[src/rtl/mem_pkg.sv]
// Shared types for the LC-3b memory arbiter: port-2 FSM states, requester ownership, bus widths.
// No logic here; no latency or backpressure of its own.
package mem_pkg;

    localparam int ADDR_W = 16;
    localparam int DATA_W = 16;

    typedef enum logic [1:0] {
        IDLE   = 2'd0,
        ACCESS = 2'd1,
        RESP   = 2'd2
    } state_t;

    typedef enum logic {
        OWN_MEM = 1'b0,
        OWN_LD  = 1'b1
    } owner_t;

    typedef struct packed {
        logic              we;
        logic              byte_acc;
        logic [ADDR_W-1:0] addr;
        logic [DATA_W-1:0] wdata;
        owner_t            owner;
    } req_t;

endpackage

[src/rtl/byte_steer.sv]
// LC-3b byte-lane steering: store lane replication, write-enable selection, load extract, misalign flag.
// Purely combinational, zero latency; no backpressure.
module byte_steer
    import mem_pkg::*;
(
    input  logic              we,
    input  logic              byte_acc,
    input  logic              addr0,
    input  logic [DATA_W-1:0] wdata,
    input  logic [DATA_W-1:0] mem_rdata,
    output logic [DATA_W-1:0] lane_wdata,
    output logic [DATA_W-1:0] load_data,
    output logic              we_low,
    output logic              we_hi,
    output logic              misalign
);

    always_comb begin
        misalign   = ~byte_acc & addr0;
        lane_wdata = byte_acc ? {wdata[7:0], wdata[7:0]} : wdata;
        we_low     = we & ~misalign & (~byte_acc | ~addr0);
        we_hi      = we & ~misalign & (~byte_acc | addr0);

        // Byte loads are zero-extended; sign extension belongs to the datapath.
        load_data = '0;
        if (!we && !misalign) begin
            if (byte_acc) begin
                load_data = {8'h00, (addr0 ? mem_rdata[15:8] : mem_rdata[7:0])};
            end else begin
                load_data = mem_rdata;
            end
        end
    end

endmodule

[src/rtl/mem_arbiter.sv]
// Dual-port BRAM sequencer: port 1 fetch (valid 2 cycles after request), port 2 shared MEM/loader.
// Port-2 Gnt->Done is 2 cycles; requesters hold Req until Gnt; MEM has priority with loader anti-starvation.
module mem_arbiter
    import mem_pkg::*;
#(
    parameter int STARVE_LIMIT = 4
) (
    input  logic              clk,
    input  logic              rstN,
    input  logic              fetchReq,
    input  logic [ADDR_W-1:0] fetchAddr,
    output logic              fetchValid,
    output logic [DATA_W-1:0] fetchData,
    input  logic              memReq,
    input  logic              ldReq,
    input  logic              memWe,
    input  logic              ldWe,
    input  logic              memByte,
    input  logic              ldByte,
    input  logic [ADDR_W-1:0] memAddr,
    input  logic [ADDR_W-1:0] ldAddr,
    input  logic [DATA_W-1:0] memWdata,
    input  logic [DATA_W-1:0] ldWdata,
    output logic              memGnt,
    output logic              ldGnt,
    output logic              memDone,
    output logic              ldDone,
    output logic [DATA_W-1:0] rdata,
    output logic              err,
    output logic [ADDR_W-1:0] mAddr1,
    output logic [ADDR_W-1:0] mAddr2,
    output logic              mEn,
    output logic              mWeLow,
    output logic              mWeHi,
    output logic [DATA_W-1:0] mDataIn,
    input  logic [DATA_W-1:0] mDataOut1,
    input  logic [DATA_W-1:0] mDataOut2
);

    localparam int CNT_W = $clog2(STARVE_LIMIT + 1);
    localparam logic [CNT_W-1:0] STARVE_MAX = CNT_W'(STARVE_LIMIT);

    state_t            state;
    state_t            state_nxt;
    req_t              cur;
    req_t              req_sel;
    logic              run;
    logic [CNT_W-1:0]  starve;
    logic              fv1;
    logic              fv2;
    logic              can_accept;
    logic              ld_win;
    logic              mem_gnt;
    logic              ld_gnt;
    logic              in_access;
    logic              in_resp;
    logic [DATA_W-1:0] lane_wdata;
    logic [DATA_W-1:0] load_data;
    logic              we_low;
    logic              we_hi;
    logic              misalign;

    always_comb begin
        state_nxt  = state;
        mem_gnt    = 1'b0;
        ld_gnt     = 1'b0;
        ld_win     = ldReq && (!memReq || (starve == STARVE_MAX));
        can_accept = run && ((state == IDLE) || (state == RESP));

        if (can_accept && (memReq || ldReq)) begin
            ld_gnt  = ld_win;
            mem_gnt = !ld_win;
        end

        case (state)
            IDLE:    if (mem_gnt || ld_gnt) state_nxt = ACCESS;
            ACCESS:  state_nxt = RESP;
            RESP:    state_nxt = (mem_gnt || ld_gnt) ? ACCESS : IDLE;
            default: state_nxt = IDLE;
        endcase

        req_sel.we       = ld_gnt ? ldWe    : memWe;
        req_sel.byte_acc = ld_gnt ? ldByte  : memByte;
        req_sel.addr     = ld_gnt ? ldAddr  : memAddr;
        req_sel.wdata    = ld_gnt ? ldWdata : memWdata;
        req_sel.owner    = ld_gnt ? OWN_LD  : OWN_MEM;
    end

    always_ff @(posedge clk or negedge rstN) begin
        if (!rstN) begin
            state  <= IDLE;
            cur    <= '0;
            run    <= 1'b0;
            starve <= '0;
            mAddr1 <= '0;
            fv1    <= 1'b0;
            fv2    <= 1'b0;
        end else begin
            run   <= 1'b1;
            state <= state_nxt;
            if (mem_gnt || ld_gnt) cur <= req_sel;

            // Counts MEM wins only while the loader is actually waiting.
            if (!ldReq || ld_gnt) begin
                starve <= '0;
            end else if (mem_gnt && (starve != STARVE_MAX)) begin
                starve <= starve + CNT_W'(1);
            end

            if (fetchReq) mAddr1 <= fetchAddr;
            fv1 <= fetchReq;
            fv2 <= fv1;
        end
    end

    byte_steer u_steer (
        .we        (cur.we),
        .byte_acc  (cur.byte_acc),
        .addr0     (cur.addr[0]),
        .wdata     (cur.wdata),
        .mem_rdata (mDataOut2),
        .lane_wdata(lane_wdata),
        .load_data (load_data),
        .we_low    (we_low),
        .we_hi     (we_hi),
        .misalign  (misalign)
    );

    always_comb begin
        in_access  = (state == ACCESS);
        in_resp    = (state == RESP);
        mEn        = run;
        fetchValid = fv2;
        fetchData  = fv2 ? mDataOut1 : '0;
        memGnt     = mem_gnt;
        ldGnt      = ld_gnt;
        mAddr2     = in_access ? cur.addr : '0;
        mDataIn    = in_access ? lane_wdata : '0;
        mWeLow     = in_access & we_low;
        mWeHi      = in_access & we_hi;
        memDone    = in_resp & (cur.owner == OWN_MEM);
        ldDone     = in_resp & (cur.owner == OWN_LD);
        rdata      = in_resp ? load_data : '0;
        err        = in_resp & misalign;
    end

endmodule
[config.mk]
export PLATFORM = asap7
export DESIGN_NAME = mem_arbiter
export DESIGN_NICKNAME = d
export VERILOG_FILES = /design/src/rtl/mem_pkg.sv /design/src/rtl/byte_steer.sv /design/src/rtl/mem_arbiter.sv
export SDC_FILE = /design/constraint.sdc
export NUM_CORES = 1
export LEC_CHECK = 0
export BUFFER_PORTS_ARGS = -buffer_cell BUFx4_ASAP7_75t_R
export CAP_MARGIN = 20
export CORE_UTILIZATION = 44
export CORNER = TC
export CTS_CLUSTER_SIZE = 8
export DETAILED_ROUTE_END_ITERATION = 8
export PLACE_DENSITY = 0.79
export SKIP_LAST_GASP = 1
export SLEW_MARGIN = 20
export SYNTH_ARGS = -nofsm -noshare
export SYNTH_HDL_FRONTEND = slang
export SYNTH_HIERARCHICAL = 1
export SYNTH_MINIMUM_KEEP_SIZE = 0
export SYNTH_SLANG_ARGS = --single-unit
[constraint.sdc]
# times in ps, capacitances in fF
create_clock -name clk -period 240 [get_ports clk]
set_clock_uncertainty 10 [all_clocks]
set_input_delay 0 -clock clk [delete_from_list [all_inputs] [get_ports clk]]
set_output_delay 0 -clock clk [all_outputs]
set_load 2 [all_outputs]
; Yosys cells after proc, flatten, opt, wreduce, memory -nomap -nowiden
; Index checks and enable logic that the tools add are counted.
[op_classes]
add_sub_neg = 1
eq_ne = 5
mux = 20
bitwise = 15
n_reduce_logical = 17
[op_table]
columns = op, count
row1 = $mux W16, 9
row2 = $and A1 B1 Y1, 9
row3 = $mux W8, 1
row4 = $mux W1, 6
row5 = $mux W3, 2
row6 = $pmux W2 S3, 1
row7 = $logic_and A1 B1 Y1, 5
row8 = $logic_not A1 Y1, 5
row9 = $logic_or A1 B1 Y1, 5
row10 = $not A1 Y1, 4
row11 = $add A3 B1 Y3 const B, 1
row12 = $eq A3 B3 Y1 const B, 1
row13 = $ne A3 B3 Y1 const B, 1
row14 = $eq A2 B1 Y1 const B, 1
row15 = $eq A2 B2 Y1 const B, 1
row16 = $logic_not A2 Y1, 1
row17 = $mux W2, 1
row18 = $ne A2 B1 Y1 const B, 1
row19 = $or A1 B1 Y1, 2
row20 = $reduce_bool A2 Y1, 1
[word_totals]
regBits = 59
output_inout_bits = 89
word_cells = 69

; Depth between registers and ports, before layout
; Gate-level depths: netlist of run 1.
[depth]
word_depth = 8
ltp_mapped = 7

; Cells and area by module
; The synthesis of run 1 kept the hierarchy.
[by_module_without_submodules]
columns = module, instances, cells_per_inst, area_per_inst_um2, seq_area_each_um2
row1 = mem_arbiter, 1, 392, 51.205, 22.366
row2 = byte_steer, 1, 67, 6.138, 0.000

; Worst setup path after synthesis of run 1
; Ideal clock, no wire load.
[synth_path]
kind = register to register
startpoint = register starve[1]
endpoint = register cur[25] (netlist name)
setup_ps = 28.3
t_arrival_ps = 207.0
slack_ps = -5.2
stages_incl_launch_ff = 7
path_buffers = 2
synth_period_minus_slack_ps = 245.2
cell_sequence = DFFASRHQNx1 > AND2x2 > AO32x1 > BUFx6f > BUFx6f > OR2x2 > AOI22x1
[synth_via]
elab_chain_cells = 6
elab_cells_between_ends = 8
cone_classes = 1 x eq/ne / 3 x mux / 4 x reduce/logical
[synth_lines]
columns = item, line
row1 = "start, declared", mem_arbiter.sv:48  ; logic [CNT_W-1:0] starve;
row2 = "start signal, assigned", mem_arbiter.sv:107  ; starve <= starve + CNT_W'(1);
row3 = $eq A3 B3 Y1 *, mem_arbiter.sv:67  ; ld_win = ldReq && (!memReq || (starve == STARVE_MAX));
row4 = $logic_or A1 B1 Y1 *, mem_arbiter.sv:67
row5 = $logic_and A1 B1 Y1 *, mem_arbiter.sv:67
row6 = $logic_not A1 Y1, mem_arbiter.sv:72  ; mem_gnt = !ld_win;
row7 = $mux W1, mem_arbiter.sv:70  ; if (can_accept && (memReq || ldReq)) begin
row8 = $logic_or A1 B1 Y1, mem_arbiter.sv:101  ; if (mem_gnt || ld_gnt) cur <= req_sel;
row9 = "end signal, assigned", mem_arbiter.sv:101
row10 = "end, declared", mem_arbiter.sv:45  ; req_t cur;
; Mark *: on every way between the ends. The rest lies on a longest branch, timed or not.
; A chain may end at the register's enable or synchronous reset.

; Worst setup path after layout of run 1
[layout_path]
startpoint = register cur[33] (netlist name)
endpoint = output port rdata[4]
[layout_via]
elab_chain_cells = 6
elab_cells_between_ends = 7
cone_classes = 3 x mux / 2 x bitwise / 2 x reduce/logical
[layout_lines]
columns = item, line
row1 = $not A1 Y1, byte_steer.sv:19  ; misalign = ~byte_acc & addr0;
row2 = $and A1 B1 Y1, byte_steer.sv:19
row3 = $logic_not A1 Y1, byte_steer.sv:26  ; if (!we && !misalign) begin
row4 = $logic_and A1 B1 Y1, byte_steer.sv:26
row5 = $mux W16 *, byte_steer.sv:26
row6 = via load_data[4], mem_arbiter.sv:58  ; logic [DATA_W-1:0] load_data;
row7 = $mux W16 *, mem_arbiter.sv:143  ; rdata = in_resp ? load_data : '0;
row8 = "end, declared", mem_arbiter.sv:28  ; output logic [DATA_W-1:0] rdata,
; The timed path passes the listed nets; every way through them passes the cells marked *.

==> results.py, run 1 <==
metrics = {
    "status": {
        "status": "finished with violations",
        "violations": "negative setup slack",
    },
    "clock_tree": {
        "root_buffer": "BUFx4",
        "clk_latency_ps": 61,
        "cts_max_path_buffers": 2,
        "h-tree-depth": 3,
        "cts.reportedPaths.clkPinSlew_ps": 21,
        "numCtsBuffers": 9,
        "clock_sinks": 59,
        "tritoncts": "built",
    },
    "yosys": {
        "syn-instance-count": 459,
        "ys_ff_latch": 59,
        "ys_warn_count": 33,
        "postSynth.asyncResetShare": 1.00,
        "syn_area_per_cell_sq_um": 0.125,
        "ys_seq_area_frac": 0.390,
        "yosysTopAreaCellShare": 0.390,
        "synth-main-ff-cell": "DFFASRHQNx1",
        "synth_area_leaders": "DFFASRHQNx1 (39%), AO21x1 (7.9%), NOR2x1 (7.8%)",
        "synth_top_area_cell": "DFFASRHQNx1",
        "netlist-cell-type-count": 29,
        "syn-cell-area_sq_um": 57.3,
    },
    "pwr": {
        "ir_drop_v": 0.00426,
        "cellPowerDensity_mw_per_mm2": 10100,
        "total_power_mw": 1.08,
        "leakage_nw": 99.8,
    },
    "routing": {
        "viasPerCell": 6.15,
        "wl_per_cell_microns": 2.00,
        "ant_nets": 0,
        "drc_errors": 0,
        "first_pass_iters": 4,
        "drt_wl_total_microns": 2080,
        "vias": 6415,
        "drt_iter0_drc": 104,
    },
    "die": {
        "die_h_microns": 13.4,
        "rows": 41,
        "core_sq_um": 126,
        "die_width_microns": 13.4,
        "dieArea_sq_um": 180,
        "initial_utilization": 0.457,
        "io_pins": 210,
    },
    "timing": {
        "worst_slack_ps": -51.9,
        "fin_crit_sh": 1.22,
        "tns_ps": -2105,
        "setup_viol": 90,
        "slew_viol_final": 0,
        "rsz0062_at_grt": "true",
        "tightest_slew_ps": 88.2,
        "min_period_ps": 292,
        "timing.fmax_ghz": 3.43,
        "hold_viol": 0,
        "slew_headroom": 0.724,
    },
    "grt": {
        "grt_pass1_vias": 5894,
        "grt-ovfl-total": 0,
        "grt_usage": 0.120,
        "grt_pass1_wl_microns": 2800,
        "grt_max_degree": 60,
    },
    "cells_and_area": {
        "nets": 1077,
        "final_cell_mix": "BUFx2 (210), BUFx4 (182), INVx1 (76)",
        "syn_to_final_growth_pct": 87.2,
        "drive_above_1_share": 0.629,
        "diodes": 0,
        "fin_area_sq_um": 107,
        "final_common_cell": "BUFx2",
    },
    "worst_setup_path": {
        "path_class": "reg -> out",
        "worstSetupEndpointType": "output pin",
        "arrival_ps": 282,
        "rrSetupSlack_ps": -21,
        "required_ps": 230,
        "startpoint_type": "flop",
        "path_max_fanout": 5,
    },
    "placement": {
        "gp_congestion": 0.559,
        "dp_hpwl_microns": 1160,
        "numPortBuffers": 209,
        "post-place-ws_ps": 0.0283,
        "placed_area_sq_um": 81.7,
    },
    "worst_hold_path": {
        "hold_class": "in -> reg",
    },
    "job": {
        "cap_violations": 0,
    },
}
## repair_timing
item | in CTS | in global routing
hold buffers | 166 | 43
pin swaps | 2 | 18
cloned | 9 | 8
endpoints found under the hold margin | 114 | 29
setup buffers | 8 | 6
endpoints found under the setup margin | 67 | 105
## state kept, by name, indices dropped and copies added, names as in the netlist
name and count:
fetchValid 1, mAddr1 16, cur 35, fv1 1, mEn 1, starve 3, state 2
## critical path, stage by stage (launching register included)
cell	delay, ps
DFFASRHQNx1	63
INVx2	17
BUFx2	27
AND3x1	28
AO21x1	18
AND2x2	20
AND3x1	27
BUFx4f	20
## routing by layer
layer / GRT usage / up-vias / wire (microns)
M7: 0 / - / 0
M6: 0 / 0 / 0
M5: 0.0507 / 0 / 121
M2: 0.241 / 3265 / 603
M4: 0.0426 / 141 / 254
M1: - / 2389 / -
M3: 0.255 / 620 / 1100
## cells by family after synthesis
logic type | after synthesis | share of synthesized area
compound gates | 106 | 0.206
other cells | 1 | 0.000763
xor+xnor | 2 | 0.00585
simple gates | 168 | 0.262
flops | 59 | 0.390
buf+inv | 123 | 0.135
## synth_stat cells (all sizes together) (2+ instances only)
cell,instances
AND2,48
AND3,49
AO21,53
AO32,3
AOI21,15
AOI22,15
BUF,39
DFFASRHQN,59
INV,84
NOR2,52
OA22,19
OR2,15
OR3,2
## power breakdown
| group | internal [mW] | switching [mW] |
|---|---|---|
| registers | 0.293 | 0.0318 |
| logic | 0.290 | 0.207 |
| clock network | 0.150 | 0.112 |
| total | 0.733 | 0.351 |
## worst paths after layout
check | startpoint | to | depth (start not counted)
worst max-delay path | cur[33] | rdata[4] | 7
worst min-delay path | fetchReq | fv1 | 3
worst max register to register | starve[1] | cur[29] | 6
worst min register to register | fv1 | fetchValid | 1
max in group asynchronous | rstN | cur[17] | 5
min in group asynchronous | rstN | mAddr1[4] | 5
## cell type report
class | count | area (sq um)
sequential | 59 | 22.4
clock inverter | 2 | 0.146
fill | 458 | 18.2
tap | 82 | 2.39
tie | 60 | 2.62
multi-input combinational | 276 | 28.7
timing repair buffer | 466 | 45.5
clock buffer | 14 | 1.88
inverter | 84 | 3.82
## per-stage QoR
step                cells  hold WS [ps]  utilization
CTS                   989         -21.1        0.791
detailed placement    790          21.6        0.651
global placement      790          21.2        0.651
global route         1043          1.15        0.855
finish               1043          2.41        0.855
floorplan             518         -31.2            -
(Power assumes the default switching activity.)
==> inputs of run 2 (changes only) <==
--- a/config.mk
+++ b/config.mk
@@ -9,6 +9,7 @@
 export CAP_MARGIN = 20
 export CORE_UTILIZATION = 44
 export CORNER = TC
+export CTS_BUF_LIST = BUFx16f_ASAP7_75t_R
 export CTS_CLUSTER_SIZE = 8
 export DETAILED_ROUTE_END_ITERATION = 8
 export PLACE_DENSITY = 0.79
==> results.py, run 2 (synthesized netlist as in run 1, its figures left out) <==
metrics = {
    "status": {
        "status": "finished with violations",
        "violations": "negative setup slack",
    },
    "grt": {
        "grt-ovfl-total": 0,
        "grt_pass1_wl_microns": 2670,
        "grt_max_degree": 60,
        "top_usage_layer": "M3",
        "grt_pass1_vias": 5580,
        "gr-usage-m3": 0.237,
        "use_m4": 0.0479,
        "grt_usage": 0.115,
        "grt_use_m2": 0.229,
    },
    "cells_and_area": {
        "drive_above_1_share": 0.580,
        "largest_register_ffs": 35,
        "final_common_cell": "BUFx4",
        "finalNonFillerCells": 958,
        "nets": 992,
        "final_cell_mix": "BUFx4 (187), BUFx2 (126), INVx1 (78)",
        "reg_top3": "cur x35, mAddr1 x16, starve x3",
        "syn_to_final_growth_pct": 76.1,
        "diodes": 0,
        "utilization": 0.804,
        "regMostFlops": "cur",
    },
    "worst_setup_path": {
        "rr_worst_depth": 6,
        "rrSetupSlack_ps": -28,
        "path_class": "reg -> reg",
        "path_max_fanout": 6,
        "regToRegEndpoint": "cur[6]",
        "worstSetupEndpointType": "flop",
        "required_ps": 257,
        "worstPathCellList": "AND2x2 -> AO32x2 -> BUFx6f -> BUFx4 -> NOR2x1 -> OA22x2",
        "cpPeakStageDelay_ps": 60,
        "reg2reg_from": "starve[1]",
        "arrival_ps": 285,
        "startpoint_type": "flop",
        "worst_path_max_delay_cell": "DFFASRHQNx1",
    },
    "timing": {
        "fin_crit_sh": 1.12,
        "worst_slack_ps": -27.8,
        "hold_viol": 0,
        "timing.hold.ws_ps": 0.266,
        "tns_ps": -1209,
        "tightest_slew_ps": 118,
        "min_period_ps": 268,
        "setup_viol": 70,
        "slew_viol_final": 0,
        "timing.fmax_ghz": 3.73,
        "slew_headroom": 0.630,
        "rsz0062_at_grt": "true",
    },
    "clock_tree": {
        "root_buffer": "BUFx16f",
        "h-tree-depth": 3,
        "tritoncts": "built",
        "cts_max_path_buffers": 2,
        "clock_sinks": 59,
        "clk_latency_ps": 47,
        "cts.reportedPaths.clkPinSlew_ps": 10,
        "numCtsBuffers": 9,
    },
    "routing": {
        "drt_iter0_drc": 54,
        "drt_wl_total_microns": 1820,
        "viasPerCell": 6.13,
        "first_pass_iters": 4,
        "wl_per_cell_microns": 1.90,
        "drc_errors": 0,
        "ant_nets": 0,
        "vias": 5869,
    },
    "placement": {
        "dp.cells": 790,
        "dp_hpwl_microns": 1160,
        "post-place-ws_ps": 0.0283,
        "numPortBuffers": 209,
        "gp_congestion": 0.559,
    },
    "worst_hold_path": {
        "hold_class": "in -> reg",
        "hold_path_depth": 4,
        "hp-start": "memWdata[8]",
        "whs_endpoint": "cur[9]",
    },
    "die": {
        "die_width_microns": 13.4,
        "rows": 41,
        "core_sq_um": 126,
        "dieArea_sq_um": 180,
        "initial_utilization": 0.457,
        "die_h_microns": 13.4,
        "io_pins": 210,
    },
    "pwr": {
        "ir_drop_v": 0.00561,
        "leakage_nw": 93.6,
        "cellPowerDensity_mw_per_mm2": 11700,
    },
    "job": {
        "cap_violations": 0,
    },
}
-- run 2: per-stage QoR --
stage               cell area (sq um)  total power, mW
floorplan                        59.9            0.565
global placement                 81.7            0.682
detailed placement               81.7            0.688
CTS                              96.4             1.14
global route                      101             1.22
finish                            101             1.18
-- run 2: report_power, final --
part / switching (mW) / internal [mW]
clock: 0.142 / 0.264
sequential: 0.0309 / 0.296
combinational: 0.189 / 0.263
total: 0.362 / 0.823
-- run 2: final cells by class --
type | instances | area, sq um
tie | 60 | 2.62
clock inverter | 7 | 0.437
tap | 82 | 2.39
multi-input combinational | 276 | 28.1
fill | 519 | 24.6
inverter | 84 | 3.79
timing repair buffer | 381 | 38.3
clock buffer | 9 | 2.89
sequential | 59 | 22.4
-- run 2: worst max-delay path by stage --
| stage | from | slack [ps] | end | cells past startpoint |
|---|---|---|---|---|
| after detailed placement | starve[1] | 0.03 | cur[17] | 5 |
| final | starve[1] | -28 | cur[6] | 6 |
| after global routing | starve[1] | -32 | cur[3] | 6 |
| after CTS | cur[17] | -23 | rdata[7] | 7 |
| after floorplan | starve[1] | -1 | cur[25] | 6 |
| after global placement | starve[1] | 4 | cur[2] | 5 |
-- run 2: critical path, delay by kind of cell, from the launching register on --
family	cells	cell delay [ps]
AND/OR/NAND/NOR	2	38
buffers and inverters	2	62
flip-flops	1	60
AO/OA/AOI/OAI	2	77
-- run 2: repair_timing --
| action | 4_1_cts | 5_1_grt |
|---|---|---|
| pin swaps | 3 | 13 |
| gates cloned | 4 | 7 |
| hold buffers | 125 | 0 |
| setup endpoints to repair | 56 | 77 |
| setup buffers | 7 | 10 |
| endpoints found under the hold margin | 112 | 0 |
-- run 2: layer usage --
| metal | wire [microns] | vias up | part of all wire |
|---|---|---|---|
| M4 | 227 | 135 | 0.12 |
| M3 | 913 | 502 | 0.50 |
| M2 | 555 | 3011 | 0.30 |
| M6 | 0 | 0 | 0 |
| M1 | - | 2219 | - |
| M5 | 127 | 2 | 0.070 |
| M7 | 0 | - | 0 |
==> inputs of run 3 (changes only) <==
--- a/config.mk
+++ b/config.mk
@@ -7,14 +7,14 @@
 export LEC_CHECK = 0
 export BUFFER_PORTS_ARGS = -buffer_cell BUFx4_ASAP7_75t_R
 export CAP_MARGIN = 20
-export CORE_UTILIZATION = 44
+export CORE_UTILIZATION = 53
 export CORNER = TC
 export CTS_BUF_LIST = BUFx16f_ASAP7_75t_R
 export CTS_CLUSTER_SIZE = 8
 export DETAILED_ROUTE_END_ITERATION = 8
-export PLACE_DENSITY = 0.79
+export PLACE_DENSITY = 0.88
 export SKIP_LAST_GASP = 1
-export SLEW_MARGIN = 20
+export SLEW_MARGIN = 25
 export SYNTH_ARGS = -nofsm -noshare
 export SYNTH_HDL_FRONTEND = slang
 export SYNTH_HIERARCHICAL = 1
==> constraint.sdc (replaced) <==
# times in ps, capacitances in fF
create_clock -name clk -period 330 [get_ports clk]
set_clock_uncertainty 10 [all_clocks]
set_input_delay 0 -clock clk [delete_from_list [all_inputs] [get_ports clk]]
set_output_delay 0 -clock clk [all_outputs]
set_load 2 [all_outputs]
==> results.py, run 3 (synthesized netlist as in run 1, its figures left out) <==
metrics = {
    "status": {
        "status": "completed",
    },
    "worst_setup_path": {
        "arrival_ps": 311,
        "cpPeakStageDelay_ps": 69,
        "worstSetupEndpointType": "output pin",
        "worstPathCellList": "AND2x2 -> AO32x2 -> BUFx6f -> AND2x4 -> BUFx4",
        "worst_path_max_delay_cell": "DFFASRHQNx1",
        "required_ps": 320,
        "path_class": "reg -> out",
        "startpoint_type": "flop",
        "path_max_fanout": 25,
        "critPathBufInv": 2,
        "path_delay_family": "buffers and inverters",
    },
    "cells_and_area": {
        "utilization": 0.874,
        "final_common_cell": "BUFx4",
        "nets": 954,
        "multi_input_area_sq_um": 27.2,
        "diodes": 0,
        "syn_to_final_growth_pct": 62.1,
        "final_cell_mix": "BUFx4 (209), BUFx2 (123), INVx1 (82)",
        "regMostFlops": "cur",
        "reg_top3": "cur x35, mAddr1 x16, starve x3",
        "largest_register_ffs": 35,
        "layout.area.seq_sq_um": 22.4,
        "fillers": 375,
        "drive_above_1_share": 0.536,
    },
    "placement": {
        "post-place-ws_ps": 48.1,
        "gp_congestion": 0.554,
        "numPortBuffers": 209,
        "dp_hpwl_microns": 1140,
    },
    "grt": {
        "grt_usage": 0.152,
        "grt-ovfl-total": 0,
        "grt_max_degree": 60,
        "grt_pass1_vias": 5819,
        "grt_pass1_wl_microns": 2950,
    },
    "routing": {
        "first_pass_iters": 4,
        "viasPerCell": 6.42,
        "wl_per_cell_microns": 2.10,
        "drt_iter0_drc": 132,
        "vias": 5865,
        "ant_nets": 0,
        "drc_errors": 0,
        "drt_wl_total_microns": 1920,
    },
    "clock_tree": {
        "root_buffer": "BUFx16f",
        "cts.reportedPaths.clkPinSlew_ps": 10,
        "clock_sinks": 59,
        "clk_latency_ps": 46,
        "h-tree-depth": 3,
        "cts_max_path_buffers": 2,
        "tritoncts": "built",
        "cts_setup_buffers": 0,
        "numCtsBuffers": 9,
    },
    "die": {
        "die_width_microns": 12.4,
        "rows": 38,
        "initial_utilization": 0.539,
        "dieArea_sq_um": 154,
        "die_h_microns": 12.4,
        "io_pins": 210,
        "core_sq_um": 106,
    },
    "timing": {
        "tightest_slew_ps": 135,
        "rsz0062_at_grt": "false",
        "tns_ps": 0,
        "slew_viol_final": 0,
        "slew_headroom": 0.578,
        "fin_crit_sh": 0.973,
        "min_period_ps": 321,
        "setup_viol": 0,
        "worst_slack_ps": 8.88,
        "timing.fmax_ghz": 3.11,
        "hold_viol": 0,
    },
    "job": {
        "cap_violations": 0,
    },
    "pwr": {
        "leakage_nw": 80.0,
        "ir_drop_v": 0.00487,
        "cellPowerDensity_mw_per_mm2": 9090,
    },
    "worst_hold_path": {
        "hold_class": "in -> async",
    },
}
[run 3: cell count changes in the layout (fill, tap and decap cells not counted), sizes merged]
| cell | previous run | this run |
|---|---|---|
| BUF | 390 | 352 |
[run 3: timing repair]
action,in CTS,in global routing
endpoints found under the hold margin,112,0
hold buffers,124,0
endpoints found under the setup margin,0,1
[run 3: metrics by stage]
stage | instance area (sq um) | power (mW) | instances | hold WS [ps]
floorplan | 59.9 | 0.411 | 518 | -31.2
global placement | 80.5 | 0.490 | 774 | 21.2
detailed placement | 80.5 | 0.494 | 774 | 21.4
CTS | 93.0 | 0.828 | 914 | 3.67
global route | 93.0 | 0.862 | 914 | 5.82
finish | 93.0 | 0.845 | 914 | 5.08
[run 3: final timing paths]
path / from / to / slack [ps] / cells past startpoint
min: rstN / cur[26] / 5 / 4
min reg2reg: fv1 / fetchValid / 44 / 1
min in group clk: fetchAddr[7] / mAddr1[7] / 6 / 4
max reg2reg: starve[1] / cur[5] / 22 / 6
max: starve[1] / ldGnt / 9 / 5
max in group asynchronous: rstN / starve[2] / 270 / 4
[run 3: worst register-to-register path, stage delays in order (launching register included)]
cell         delay [ps]
DFFASRHQNx1          69
AND2x2               30
AO32x2               61
BUFx3                52
AO21x1               32
OA22x2               27
BUFx2                20
[run 3: area by class of cell]
| type | instances | share of cell area |
|---|---|---|
| Sequential cell | 59 | 0.241 |
| Clock inverter | 7 | 0.00486 |
| Tie cell | 60 | 0.0282 |
| Inverter | 84 | 0.0400 |
| Tap cell | 76 | 0.0238 |
| Timing Repair Buffer | 343 | 0.339 |
| Clock buffer | 9 | 0.0310 |
| Multi-Input combinational cell | 276 | 0.292 |
[run 3: layer usage]
| layer | vias up | global-route usage | routed length (microns) |
|---|---|---|---|
| M7 | - | 0 | 0 |
| M6 | 0 | 0 | 0 |
| M5 | 0 | 0.0544 | 115 |
| M4 | 128 | 0.0711 | 299 |
| M3 | 616 | 0.333 | 981 |
| M2 | 2977 | 0.286 | 525 |
| M1 | 2144 | - | - |
[run 3: report_power, final]
| group | switching, mW | leakage, nW | total, mW | internal [mW] |
|---|---|---|---|---|
| Sequential | 0.0217 | 10.6 | 0.237 | 0.215 |
| Combinational | 0.135 | 64.4 | 0.308 | 0.173 |
| Clock | 0.107 | 5.04 | 0.300 | 0.192 |
